### src/rtl/mmio_ctrl.sv
// Memory-mapped I/O controller on the CPU data-memory port: switch/LED banks,
// debounced buttons with sticky press events, segment word and a cycle timer.
module mmio_ctrl #(
  parameter logic [31:0] BASE_ADDR    = 32'hffff_ff00,
  parameter int unsigned SW_W         = 8,
  parameter int unsigned N_SW         = 2,
  parameter int unsigned LED_W        = 8,
  parameter int unsigned N_LED        = 2,
  parameter int unsigned N_BTN        = 5,
  parameter int unsigned DEBOUNCE_CYC = 200000,
  parameter logic [31:0] SEG_RESET    = 32'h01abcdef
) (
  input  logic                   clk,
  input  logic                   reset,
  input  logic [31:0]            Address,
  input  logic [31:0]            WriteData,
  input  logic                   MemWrite,
  input  logic                   MemRead,
  input  logic [N_SW*SW_W-1:0]   sw_in,
  input  logic [N_BTN-1:0]       btn_in,
  output logic [N_LED*LED_W-1:0] led_out,
  output logic [31:0]            seg_out,
  output logic [31:0]            DataIo
);

  localparam int unsigned      CNT_W    = $clog2(DEBOUNCE_CYC);
  localparam logic [CNT_W-1:0] CNT_LAST = CNT_W'(DEBOUNCE_CYC - 1);
  localparam logic [7:0]       OFF_BTN  = 8'h10;
  localparam logic [7:0]       OFF_EVT  = 8'h14;
  localparam logic [7:0]       OFF_SEG  = 8'h30;
  localparam logic [7:0]       OFF_TMR  = 8'h34;

  logic       hit;
  logic [7:0] off;
  logic       wr_en;

  assign hit   = (Address[31:8] == BASE_ADDR[31:8]) && (Address[1:0] == 2'b00);
  assign off   = Address[7:0];
  assign wr_en = MemWrite && hit;

  // Switch synchroniser
  logic [N_SW*SW_W-1:0] sw_s1, sw_s2;

  always_ff @(posedge clk) begin
    if (!reset) begin
      sw_s1 <= '0;
      sw_s2 <= '0;
    end else begin
      sw_s1 <= sw_in;
      sw_s2 <= sw_s1;
    end
  end

  // Button synchroniser, debounce counters, levels and sticky events
  logic [N_BTN-1:0] btn_s1, btn_s2, btn_lvl, btn_evt;
  logic [N_BTN-1:0] btn_rise, evt_clr;
  logic [CNT_W-1:0] btn_cnt [N_BTN];

  // A rise is the cycle a low level is about to be accepted as high.
  always_comb begin
    btn_rise = '0;
    for (int unsigned k = 0; k < N_BTN; k++) begin
      btn_rise[k] = btn_s2[k] && !btn_lvl[k] && (btn_cnt[k] == CNT_LAST);
    end
  end

  always_comb begin
    evt_clr = '0;
    if (hit && (off == OFF_EVT)) begin
      if (MemRead)  evt_clr = evt_clr | btn_evt;
      if (MemWrite) evt_clr = evt_clr | WriteData[N_BTN-1:0];
    end
  end

  always_ff @(posedge clk) begin
    if (!reset) begin
      btn_s1  <= '0;
      btn_s2  <= '0;
      btn_lvl <= '0;
      btn_evt <= '0;
      for (int unsigned k = 0; k < N_BTN; k++) begin
        btn_cnt[k] <= '0;
      end
    end else begin
      btn_s1 <= btn_in;
      btn_s2 <= btn_s1;
      for (int unsigned k = 0; k < N_BTN; k++) begin
        if (btn_s2[k] == btn_lvl[k]) begin
          btn_cnt[k] <= '0;
        end else if (btn_cnt[k] == CNT_LAST) begin
          btn_lvl[k] <= btn_s2[k];
          btn_cnt[k] <= '0;
        end else begin
          btn_cnt[k] <= btn_cnt[k] + CNT_W'(1);
        end
      end
      // Set after clear so a same-cycle rising edge survives the clear.
      btn_evt <= (btn_evt & ~evt_clr) | btn_rise;
    end
  end

  // Writable registers: LED banks, segment word, timer
  logic [N_LED*LED_W-1:0] led_q;
  logic [31:0]            seg_q;
  logic [31:0]            timer_q;

  always_ff @(posedge clk) begin
    if (!reset) begin
      led_q   <= '0;
      seg_q   <= SEG_RESET;
      timer_q <= '0;
    end else begin
      timer_q <= timer_q + 32'd1;
      if (wr_en) begin
        for (int unsigned j = 0; j < N_LED; j++) begin
          if (off == 8'(32'h20 + 4 * j)) begin
            led_q[j*LED_W +: LED_W] <= WriteData[LED_W-1:0];
          end
        end
        if (off == OFF_SEG) seg_q   <= WriteData;
        if (off == OFF_TMR) timer_q <= WriteData;
      end
    end
  end

  assign led_out = led_q;
  assign seg_out = seg_q;

  // Read mux, purely combinational and independent of MemRead
  logic [31:0] rdata;

  always_comb begin
    rdata = '0;
    if (hit) begin
      for (int unsigned i = 0; i < N_SW; i++) begin
        if (off == 8'(4 * i)) rdata[SW_W-1:0] = sw_s2[i*SW_W +: SW_W];
      end
      for (int unsigned j = 0; j < N_LED; j++) begin
        if (off == 8'(32'h20 + 4 * j)) rdata[LED_W-1:0] = led_q[j*LED_W +: LED_W];
      end
      case (off)
        OFF_BTN: rdata[N_BTN-1:0] = btn_lvl;
        OFF_EVT: rdata[N_BTN-1:0] = btn_evt;
        OFF_SEG: rdata = seg_q;
        OFF_TMR: rdata = timer_q;
        default: ;
      endcase
    end
  end

  assign DataIo = rdata;

endmodule

### config.mk
export PLATFORM = ihp-sg13g2
export DESIGN_NAME = mmio_ctrl
export DESIGN_NICKNAME = d
export VERILOG_FILES = /design/src/rtl/mmio_ctrl.sv
export SDC_FILE = /design/constraint.sdc
export NUM_CORES = 1
export LEC_CHECK = 0
export ABC_AREA = 1
export BUFFER_PORTS_ARGS = -buffer_cell sg13g2_buf_2
export CAP_MARGIN = 20
export CORE_UTILIZATION = 45
export DETAILED_ROUTE_END_ITERATION = 8
export MAX_ROUTING_LAYER = Metal4
export PLACE_DENSITY_LB_ADDON = 0.2
export SLEW_MARGIN = 0
export SYNTH_ARGS = -nofsm -noshare
export SYNTH_HDL_FRONTEND = slang
export SYNTH_SLANG_ARGS = --single-unit
### constraint.sdc
create_clock -name clk -period 5.1 [get_ports clk]
set_input_delay 1.02 -clock clk [delete_from_list [all_inputs] [get_ports clk]]
set_output_delay 1.02 -clock clk [all_outputs]
set_load 0.05 [all_outputs]
==> results of run 1 <==
==> state kept, by name, summed over array words and instances, names as in the netlist <==
register / count
btn_cnt: 90
btn_evt: 5
btn_lvl: 5
btn_s1: 5
btn_s2: 5
led_out: 16
seg_out: 32
sw_s1: 16
sw_s2: 16
timer_q: 32
==> power by group through the flow <==
stage                     logic (µW)  clock network, µW  registers, µW
after floorplan                 45.9                  0           2380
after global placement          84.6                  0           2380
after detailed placement        85.5                  0           2380
after CTS                       86.0               1370           2360
after global routing             101               1430           2360
final                           88.5               1340           2360
==> cell families (layout without fill, tap and decap cells) <==
logic type | Yosys count | after routing | share of synthesized area [%]
AND/OR/NAND/NOR | 479 | 479 | 20.8
AO/OA/AOI/OAI | 252 | 252 | 12.7
buffers and inverters | 236 | 455 | 7.30
flip-flops | 222 | 222 | 57.4
XOR/XNOR | 23 | 23 | 1.76
other | 1 | 222 | 0.0383
==> critical path, stage by stage <==
cell	delay, ns
buf_2	0.06
nor2_1	0.09
inv_1	0.07
nor3_1	0.10
inv_1	0.09
nor2_1	0.31
buf_1	0.27
buf_2	0.17
buf_1	0.20
a22oi_1	0.12
nor2_1	0.09
buf_2	0.16
==> cell type report <==
type | count | area (µm²) | share of cell area [%]
clock buffer | 33 | 1390 | 5.88
tie | 222 | 1610 | 6.83
inverter | 185 | 1010 | 4.27
timing repair buffer | 236 | 2020 | 8.56
sequential | 222 | 10900 | 46.1
multi-input combinational | 754 | 6690 | 28.4
clock inverter | 1 | 7.26 | 0.0308
==> placed cells by master (no fill, tap or decap), types with 51 or more instances in the layout <==
cell type | Yosys | routed
o21ai_1 | 94 | 94
nor2_1 | 149 | 149
buf_1 | 50 | 67
tiehi | 1 | 222
inv_1 | 185 | 185
dfrbpq_1 | 222 | 222
nand2_1 | 135 | 135
a22oi_1 | 51 | 51
buf_2 | 0 | 169
nor3_1 | 95 | 95
a21oi_1 | 98 | 98
==> path summary, 6_finish.rpt <==
| check | start | end | slack (ns) | cells after the start |
|---|---|---|---|---|
| worst max-delay path | Address[0] | DataIo[28] | 1.34 | 12 |
| worst min-delay path | sw_s1[1] | sw_s2[1] | 0.25 | 2 |
| worst max register to register | timer_q[0] | timer_q[28] | 2.19 | 14 |
| worst min register to register | sw_s1[1] | sw_s2[1] | 0.25 | 2 |
==> per-layer routing <==
metal   part of all wire, %  up-vias
Metal1                    -     4804
Metal2                   53     3729
Metal3                   44      136
Metal4                  2.4        0
Metal5                    0        -
==> per-stage QoR <==
step	cells	hold WS [ns]	setup WS, ns
floorplan	1434	0.241	1.84
global placement	1619	0.244	1.43
detailed placement	1619	0.244	1.35
CTS	1653	0.243	1.35
global route	1653	0.259	1.16
finish	1653	0.251	1.34
==> flow_summary_export.csv, run 1 <==
group,metric,value,unit
outcome,outcome,"completed",
placed_design,numPortBuffers,168,
route,drc,0,
route,metal4WireLength,889,µm
route,wire_per_inst,22.0,µm
sta,drv_fanout,0,
route,drtPass1Iterations,4,
finish,finalInstanceArea,23600,µm²
route,detail_route.iter0.violations,422,
synthesis,yosysMostFrequentCell,"dfrbpq_1",
global_routing,grt_pass1_vias,8951,
clock_network,cts_setup_buffers,0,
power,p_leak,1.20,µW
power,peakVddDrop,2.94,mV
finish,nFillCells,2267,
global_routing,use_metal2,20.3,%
synthesis,synth_area_per_cell,15.6,µm²
route,viasPerCell,5.24,
sta,finalHoldViolCount,0,
synthesis,yosysSeqAreaShare,57.4,%
job,maxCapViolCount,0,
setup_path,critPathArrivalTime,2.74,ns
power,internal_power,3250,µW
synthesis,yosysTopAreaCell,"dfrbpq_1",
synthesis,synth-seq-cells,222,
clock_network,clockRootBuffer,"buf_8",
finish,area_growth,24.5,%
clock_network,holdBufCountCts,0,
power,seq_power_share,62.2,%
floorplanning,die_w,240,µm
placed_design,dp_hpwl,29.3,mm
finish,fin_nets,1743,
global_routing,grt_pass1_wl,57.2,mm
synthesis,synthTopCellsByCount,"222 x dfrbpq_1, 185 x inv_1, 149 x nor2_1",
synthesis,syn_area,19000,µm²
clock_network,clk_pin_slew_worst_paths,0.02,ns
setup_path,critPathRequiredTime,4.08,ns
floorplanning,die_area,57700,µm²
sta,tns,0,ns
sta,worst_slew_pin_slew,0.489,ns
floorplanning,core_area,41100,µm²
sta,clock_skew,0.00607,ns
global_routing,grt.busiest_layer,"Metal2",
synthesis,ys.flop_type,"dfrbpq_1",
finish,n_antenna_cell,0,
setup_path,critPathKind,"in -> out",
sta,min_period,3.76,ns
floorplanning,start_util,46.2,%
placed_design,placed_area,22200,µm²
finish,utilization,57.5,%
clock_network,cts.sinks,222,
clock_network,cts_buffers,33,
clock_network,cts_tree,"done",
power,swShare,14.3,%
global_routing,grt-ovfl-total,0,
global_routing,antenna_found_initial,0,
floorplanning,tap_cells,0,
sta,setup_viol,0,
power,clkPwrFrac,35.4,%
sta,maxSlewHeadroom,80.5,%
sta,slew_violations,0,
sta,max_freq,0.266,GHz
synthesis,synth_area_leaders,"dfrbpq_1 57%, nor2_1 5.7%, inv_1 5.3%",
setup_path,cp-start-kind,"input pin",
route,vias,8669,
clock_network,cts_htree_levels,2,
global_routing,grt_usage,11.4,%
route,final_antenna_net_count,0,
power,power.density,161,nW/µm²
floorplanning,row_count,53,
power,p_comb_share,2.3,%
floorplanning,die_h,240,µm
floorplanning,pin_count,169,
synthesis,synth_warnings,1,
power,total_power,3790,µW
finish,drive_above_1_share,12.9,%
placed_design,finalWeightedCongestion,0.654,
synthesis,synth.distinct_cells,27,
power,switchingPower,541,µW
sta,rsz0062_at_grt,"no",
setup_path,timing.critical_path.to_type,"output pin",
clock_network,cts_max_path_buffers,3,
global_routing,use_metal3,13.4,%
setup_path,critPathMaxFanout,8,
sta,period_share,73.7,%
clock_network,cts_resized,0,
route,wl_metal3,16.1,mm
hold_path,holdCritPathClass,"reg -> reg",
global_routing,grtUsagemetal4,0,%
clock_network,clkLatencyLatePin,0.30,ns
route,detail_route.wirelength.metal2,19.4,mm
synthesis,synth_cells,1213,
global_routing,grt_max_degree,9,
synthesis,synth_top_cell_area_share,57.4,%
route,wl,36.4,mm
(Power assumes the default switching activity.)
==> run 2: changes to the inputs <==
- ABC_AREA: 1 -> 0
- clock period: 5.1 -> 3.67 ns (I/O delays scaled with it)
==> flow_summary_export.csv, run 2 <==
group,metric,value,unit
outcome,outcome,"completed",
synthesis,yosysTopAreaCell,"dfrbpq_1",
synthesis,synth-seq-cells,222,
clock_network,clockRootBuffer,"buf_8",
finish,final_cell_count_no_fill,1555,
floorplanning,core_area,43900,µm²
finish,n_antenna_cell,0,
synthesis,synthTopCellsByCount,"222 x dfrbpq_1, 139 x nor2_1, 114 x nand2_1",
floorplanning,die_w,247,µm
setup_path,cp-start-kind,"input pin",
hold_path,holdCritPathClass,"reg -> reg",
power,power.density,217,nW/µm²
clock_network,cts_max_path_buffers,3,
route,viasPerCell,5.45,
route,drtPass1Iterations,4,
sta,setup_viol,0,
sta,drv_fanout,0,
synthesis,syn_area,20100,µm²
synthesis,ys.flop_type,"dfrbpq_1",
synthesis,synth.distinct_cells,32,
synthesis,yosysSeqAreaShare,54.0,%
finish,multi_input_area,8420,µm²
sta,tns,0,ns
route,drc,0,
clock_network,cts_buffers,33,
floorplanning,pin_count,169,
floorplanning,die_area,60800,µm²
setup_path,critPathRequiredTime,2.94,ns
placed_design,finalWeightedCongestion,0.678,
synthesis,synth_top_cell_area_share,54.0,%
sta,maxSlewHeadroom,69.8,%
synthesis,synth_warnings,1,
sta,clock_skew,0.00481,ns
clock_network,clkLatencyLatePin,0.30,ns
placed_design,dp_cells,1521,
route,vias,8480,
setup_path,critPathArrivalTime,2.43,ns
clock_network,cts_setup_buffers,0,
synthesis,yosysMostFrequentCell,"dfrbpq_1",
route,detail_route.iter0.violations,345,
global_routing,antenna_found_initial,0,
finish,nFillCells,2415,
synthesis,synth_area_leaders,"dfrbpq_1 54%, xor2_1 5.3%, nor2_1 5.0%",
sta,period_share,86.2,%
clock_network,clk_pin_slew_worst_paths,0.03,ns
power,p_leak,1.33,µW
placed_design,numPortBuffers,168,
job,maxCapViolCount,0,
floorplanning,tap_cells,0,
global_routing,grt_usage,11.4,%
finish,top_register,"btn_cnt",
sta,rsz0062_at_grt,"no",
floorplanning,row_count,55,
synthesis,synth_cells,1145,
floorplanning,die_h,247,µm
power,peakVddDrop,4.66,mV
setup_path,timing.critical_path.to_type,"output pin",
sta,min_period,3.16,ns
synthesis,synth_area_per_cell,17.6,µm²
global_routing,grt_max_degree,9,
setup_path,critPathKind,"in -> out",
sta,worst_slew_pin_slew,0.757,ns
finish,regArea,10900,µm²
placed_design,dp_hpwl,30.3,mm
global_routing,grt-ovfl-total,0,
route,final_antenna_net_count,0,
finish,largest_reg_flops,90,
finish,fin_nets,1645,
finish,drive_above_1_share,13.2,%
finish,area_growth,21.2,%
clock_network,cts_tree,"done",
sta,whs,0.257,ns
setup_path,critPathMaxFanout,8,
clock_network,cts_htree_levels,2,
clock_network,cts.sinks,222,
route,wire_per_inst,24.5,µm
route,wl,38.2,mm
sta,max_freq,0.316,GHz
sta,slew_violations,0,
floorplanning,start_util,45.9,%
sta,finalHoldViolCount,0,
global_routing,grt_pass1_vias,8860,
finish,final_cell_mix,"222 x dfrbpq_1, 222 x tiehi, 168 x buf_2",
global_routing,grt_pass1_wl,59.7,mm
clock_network,holdBufCountCts,0,
clock_network,cts_resized,0,
[run 2: changes by cell type after synthesis, moves of 14 or more]
cell	before	now
nand4_1	18	47
nor3_1	95	32
xor2_1	0	74
nand3_1	13	60
o21ai_1	94	27
a22oi_1	51	36
xnor2_1	23	44
and2_1	17	100
a21oi_1	98	49
mux2_1	0	31
buf_2	0	21
inv_1	185	12
nand2_1	135	114
nor2b_1	15	1
[run 2: final timing paths]
kind,start,to,slack [ns],cells past startpoint
setup / recovery,Address[15],DataIo[15],0.51,8
hold / removal,sw_s1[8],sw_s2[8],0.26,1
setup reg to reg,btn_cnt[4][0],btn_cnt[4][1],1.94,7
hold reg to reg,sw_s1[8],sw_s2[8],0.26,1
[run 2: area by class of cell]
cell class	instances	area share (%)
multi-input cells	824	34.5
tie cells	222	6.60
repair buffers	241	8.41
clock buffers	33	5.68
flip-flops and latches	222	44.5
clock inverters	1	0.0297
inverters	12	0.267
[run 2: worst max-delay path, stage by stage]
cell and delay, ns:
buf_2 0.05, nand4_1 0.24, nor4_2 0.36, nand2_1 0.40, buf_1 0.21, buf_1 0.17, nor2_1 0.10, buf_2 0.16
[run 2: per-layer routing]
metal / routed length (µm) / track usage (%)
Metal2: 19800 / 19.9
Metal4: 573 / 0.0286
Metal3: 17800 / 13.7
Metal5: 0 / -
[run 2: cells by family (layout without fill, tap and decap cells)]
kind of cell	count (synthesis)	in the layout	share of synthesized area (%)
AND/OR/NAND/NOR	555	555	24.2
flip-flops	222	222	54.0
XOR/XNOR	118	118	8.50
AO/OA/AOI/OAI	117	117	5.71
buffers and inverters	98	287	4.18
multiplexers	34	34	3.36
other	1	222	0.0360
[run 2: stage by stage]
stage | setup WS, ns | area (µm²) | total power (µW) | util (%)
finish | 0.507 | 24400 | 5290 | 55.6
global route | 0.257 | 24400 | 5430 | 55.6
CTS | 0.409 | 24400 | 5320 | 55.6
detailed placement | 0.417 | 23000 | 3440 | 52.4
global placement | 0.492 | 23000 | 3440 | 52.4
floorplan | 0.975 | 21700 | 3380 | -
[run 2: report_power, final]
part	switching [µW]	internal [µW]
logic	80.9	51.6
registers	7.77	3270
clock network	675	1200
total	764	4530
==> run 3: changes to the inputs <==
- BUFFER_PORTS_ARGS: -buffer_cell sg13g2_buf_2 -> -buffer_cell sg13g2_buf_4
- CORE_UTILIZATION: 45 -> 40
- SETUP_SLACK_MARGIN: not set -> 0.5
==> flow_summary_export.csv, run 3 (same netlist as run 2, synthesis figures left out) <==
group,metric,value,unit
setup_path,critPathKind,"in -> out",
finish,fin_nets,1649,
sta,tns,0,ns
sta,worst_slew_pin_slew,0.476,ns
route,final_antenna_net_count,0,
power,total_power,5320,µW
clock_network,cts.sinks,222,
hold_path,worst_hold_path.endpoint,"sw_s2[2]",
route,routed.top_layer,"Metal4",
power,p_comb_share,2.9,%
setup_path,critPathMaxFanout,8,
setup_path,cp.buffers_inverters,4,
floorplanning,core_area,49000,µm²
finish,area_growth,25.9,%
route,wl_metal3,18.5,mm
clock_network,cts_setup_buffers,0,
setup_path,critPathRequiredTime,2.94,ns
power,power.density,210,nW/µm²
sta,rsz0062_at_grt,"no",
sta,period_share,80.9,%
clock_network,clk_pin_slew_worst_paths,0.03,ns
floorplanning,die_w,259,µm
route,viasPerCell,5.48,
global_routing,grt-ovfl-total,0,
setup_path,rr_startpoint,"btn_cnt[0][0]",
clock_network,cts_buffers,33,
global_routing,grt_pass1_wl,61.4,mm
floorplanning,tap_cells,0,
clock_network,holdBufCountCts,0,
setup_path,slowest_delay,0.36,ns
setup_path,crit_path_cell_trace,"buf_4, or4_1, nor4_2, buf_1, buf_1, a22oi_1, nor2_1, buf_4",
setup_path,timing.critical_path.to_type,"output pin",
route,detail_route.wirelength.metal2,20.2,mm
route,vias,8548,
global_routing,grt_pass1_vias,9004,
power,swShare,14.4,%
setup_path,critPathArrivalTime,2.24,ns
sta,whs,0.257,ns
setup_path,cp-start-kind,"input pin",
floorplanning,die_h,259,µm
clock_network,cts_tree,"done",
route,detail_route.iter0.violations,331,
route,metal4WireLength,712,µm
outcome,outcome,"completed",
clock_network,cts_resized,0,
setup_path,critPathSlowestCell,"or4_1",
global_routing,grt_usage,10.5,%
setup_path,reg2reg_to,"btn_cnt[0][15]",
sta,max_freq,0.337,GHz
placed_design,numPortBuffers,168,
setup_path,reg2reg_depth,6,
setup_path,crit_family,"simple AND/OR/NAND/NOR gates",
sta,finalHoldViolCount,0,
finish,regArea,10900,µm²
floorplanning,row_count,58,
hold_path,holdCritPathClass,"reg -> reg",
power,clkPwrFrac,35.4,%
route,drtPass1Iterations,4,
power,internal_power,4550,µW
floorplanning,die_area,67300,µm²
finish,largest_reg_flops,90,
floorplanning,pin_count,169,
hold_path,hold-path-cell-count,1,
clock_network,cts_max_path_buffers,3,
placed_design,finalWeightedCongestion,0.723,
finish,multi_input_area,8420,µm²
finish,nFillCells,2793,
global_routing,antenna_found_initial,0,
clock_network,clockRootBuffer,"buf_8",
sta,clock_skew,0.00610,ns
sta,maxSlewHeadroom,81.0,%
power,peakVddDrop,7.60,mV
clock_network,clkLatencyLatePin,0.31,ns
power,switchingPower,768,µW
route,wire_per_inst,25.3,µm
route,drc,0,
sta,drv_fanout,0,
placed_design,dp_hpwl,31.7,mm
hold_path,min_from,"sw_s1[2]",
finish,drive_above_1_share,13.3,%
finish,top_register,"btn_cnt",
setup_path,rrSetupSlack,1.94,ns
sta,slew_violations,0,
finish,n_antenna_cell,0,
global_routing,grt_max_degree,9,
route,wl,39.4,mm
floorplanning,start_util,41.1,%
finish,final_cell_mix,"222 x dfrbpq_1, 222 x tiehi, 168 x buf_4",
sta,setup_viol,0,
clock_network,cts_htree_levels,2,
power,seq_power_share,61.7,%
power,p_leak,1.61,µW
sta,min_period,2.97,ns
job,maxCapViolCount,0,
run 3: routing by layer:
| layer | vias to the layer above | GRT usage [%] |
|---|---|---|
| Metal2 | 3736 | 17.9 |
| Metal1 | 4689 | - |
| Metal4 | 0 | 0.108 |
| Metal5 | - | - |
| Metal3 | 123 | 12.9 |
run 3: power by group through the flow:
stage	Combinational (µW)	Sequential (µW)	Clock (µW)
floorplan	77.3	3300	0
global placement	148	3310	0
detailed placement	149	3310	0
CTS	150	3280	1910
global route	169	3280	1990
finish	152	3280	1880
run 3: cell type report:
| cell class | count | area share (%) |
|---|---|---|
| flip-flops and latches | 222 | 42.9 |
| clock inverters | 1 | 0.0286 |
| clock buffers | 33 | 5.47 |
| tie cells | 222 | 6.35 |
| multi-input cells | 824 | 33.2 |
| inverters | 12 | 0.257 |
| repair buffers | 245 | 11.8 |
run 3: worst max-delay path by stage:
| stage | startpoint | end | slack (ns) | depth (start not counted) |
|---|---|---|---|---|
| after global routing | Address[0] | DataIo[20] | 0.56 | 8 |
| after CTS | Address[0] | DataIo[17] | 0.66 | 8 |
| after detailed placement | Address[0] | DataIo[17] | 0.67 | 8 |
| after floorplan | Address[0] | DataIo[23] | 0.97 | 7 |
| final | Address[0] | DataIo[17] | 0.70 | 8 |
| after global placement | Address[0] | DataIo[3] | 0.67 | 7 |
run 3: metrics by stage:
stage               cell area, µm²  setup WS, ns  cells  util [%]
floorplan                    21700         0.975   1366         -
global placement             24000         0.673   1525      48.9
detailed placement           24000         0.665   1525      48.9
CTS                          25400         0.661   1559      51.7
global route                 25400         0.559   1559      51.7
finish                       25400         0.700   1559      51.7
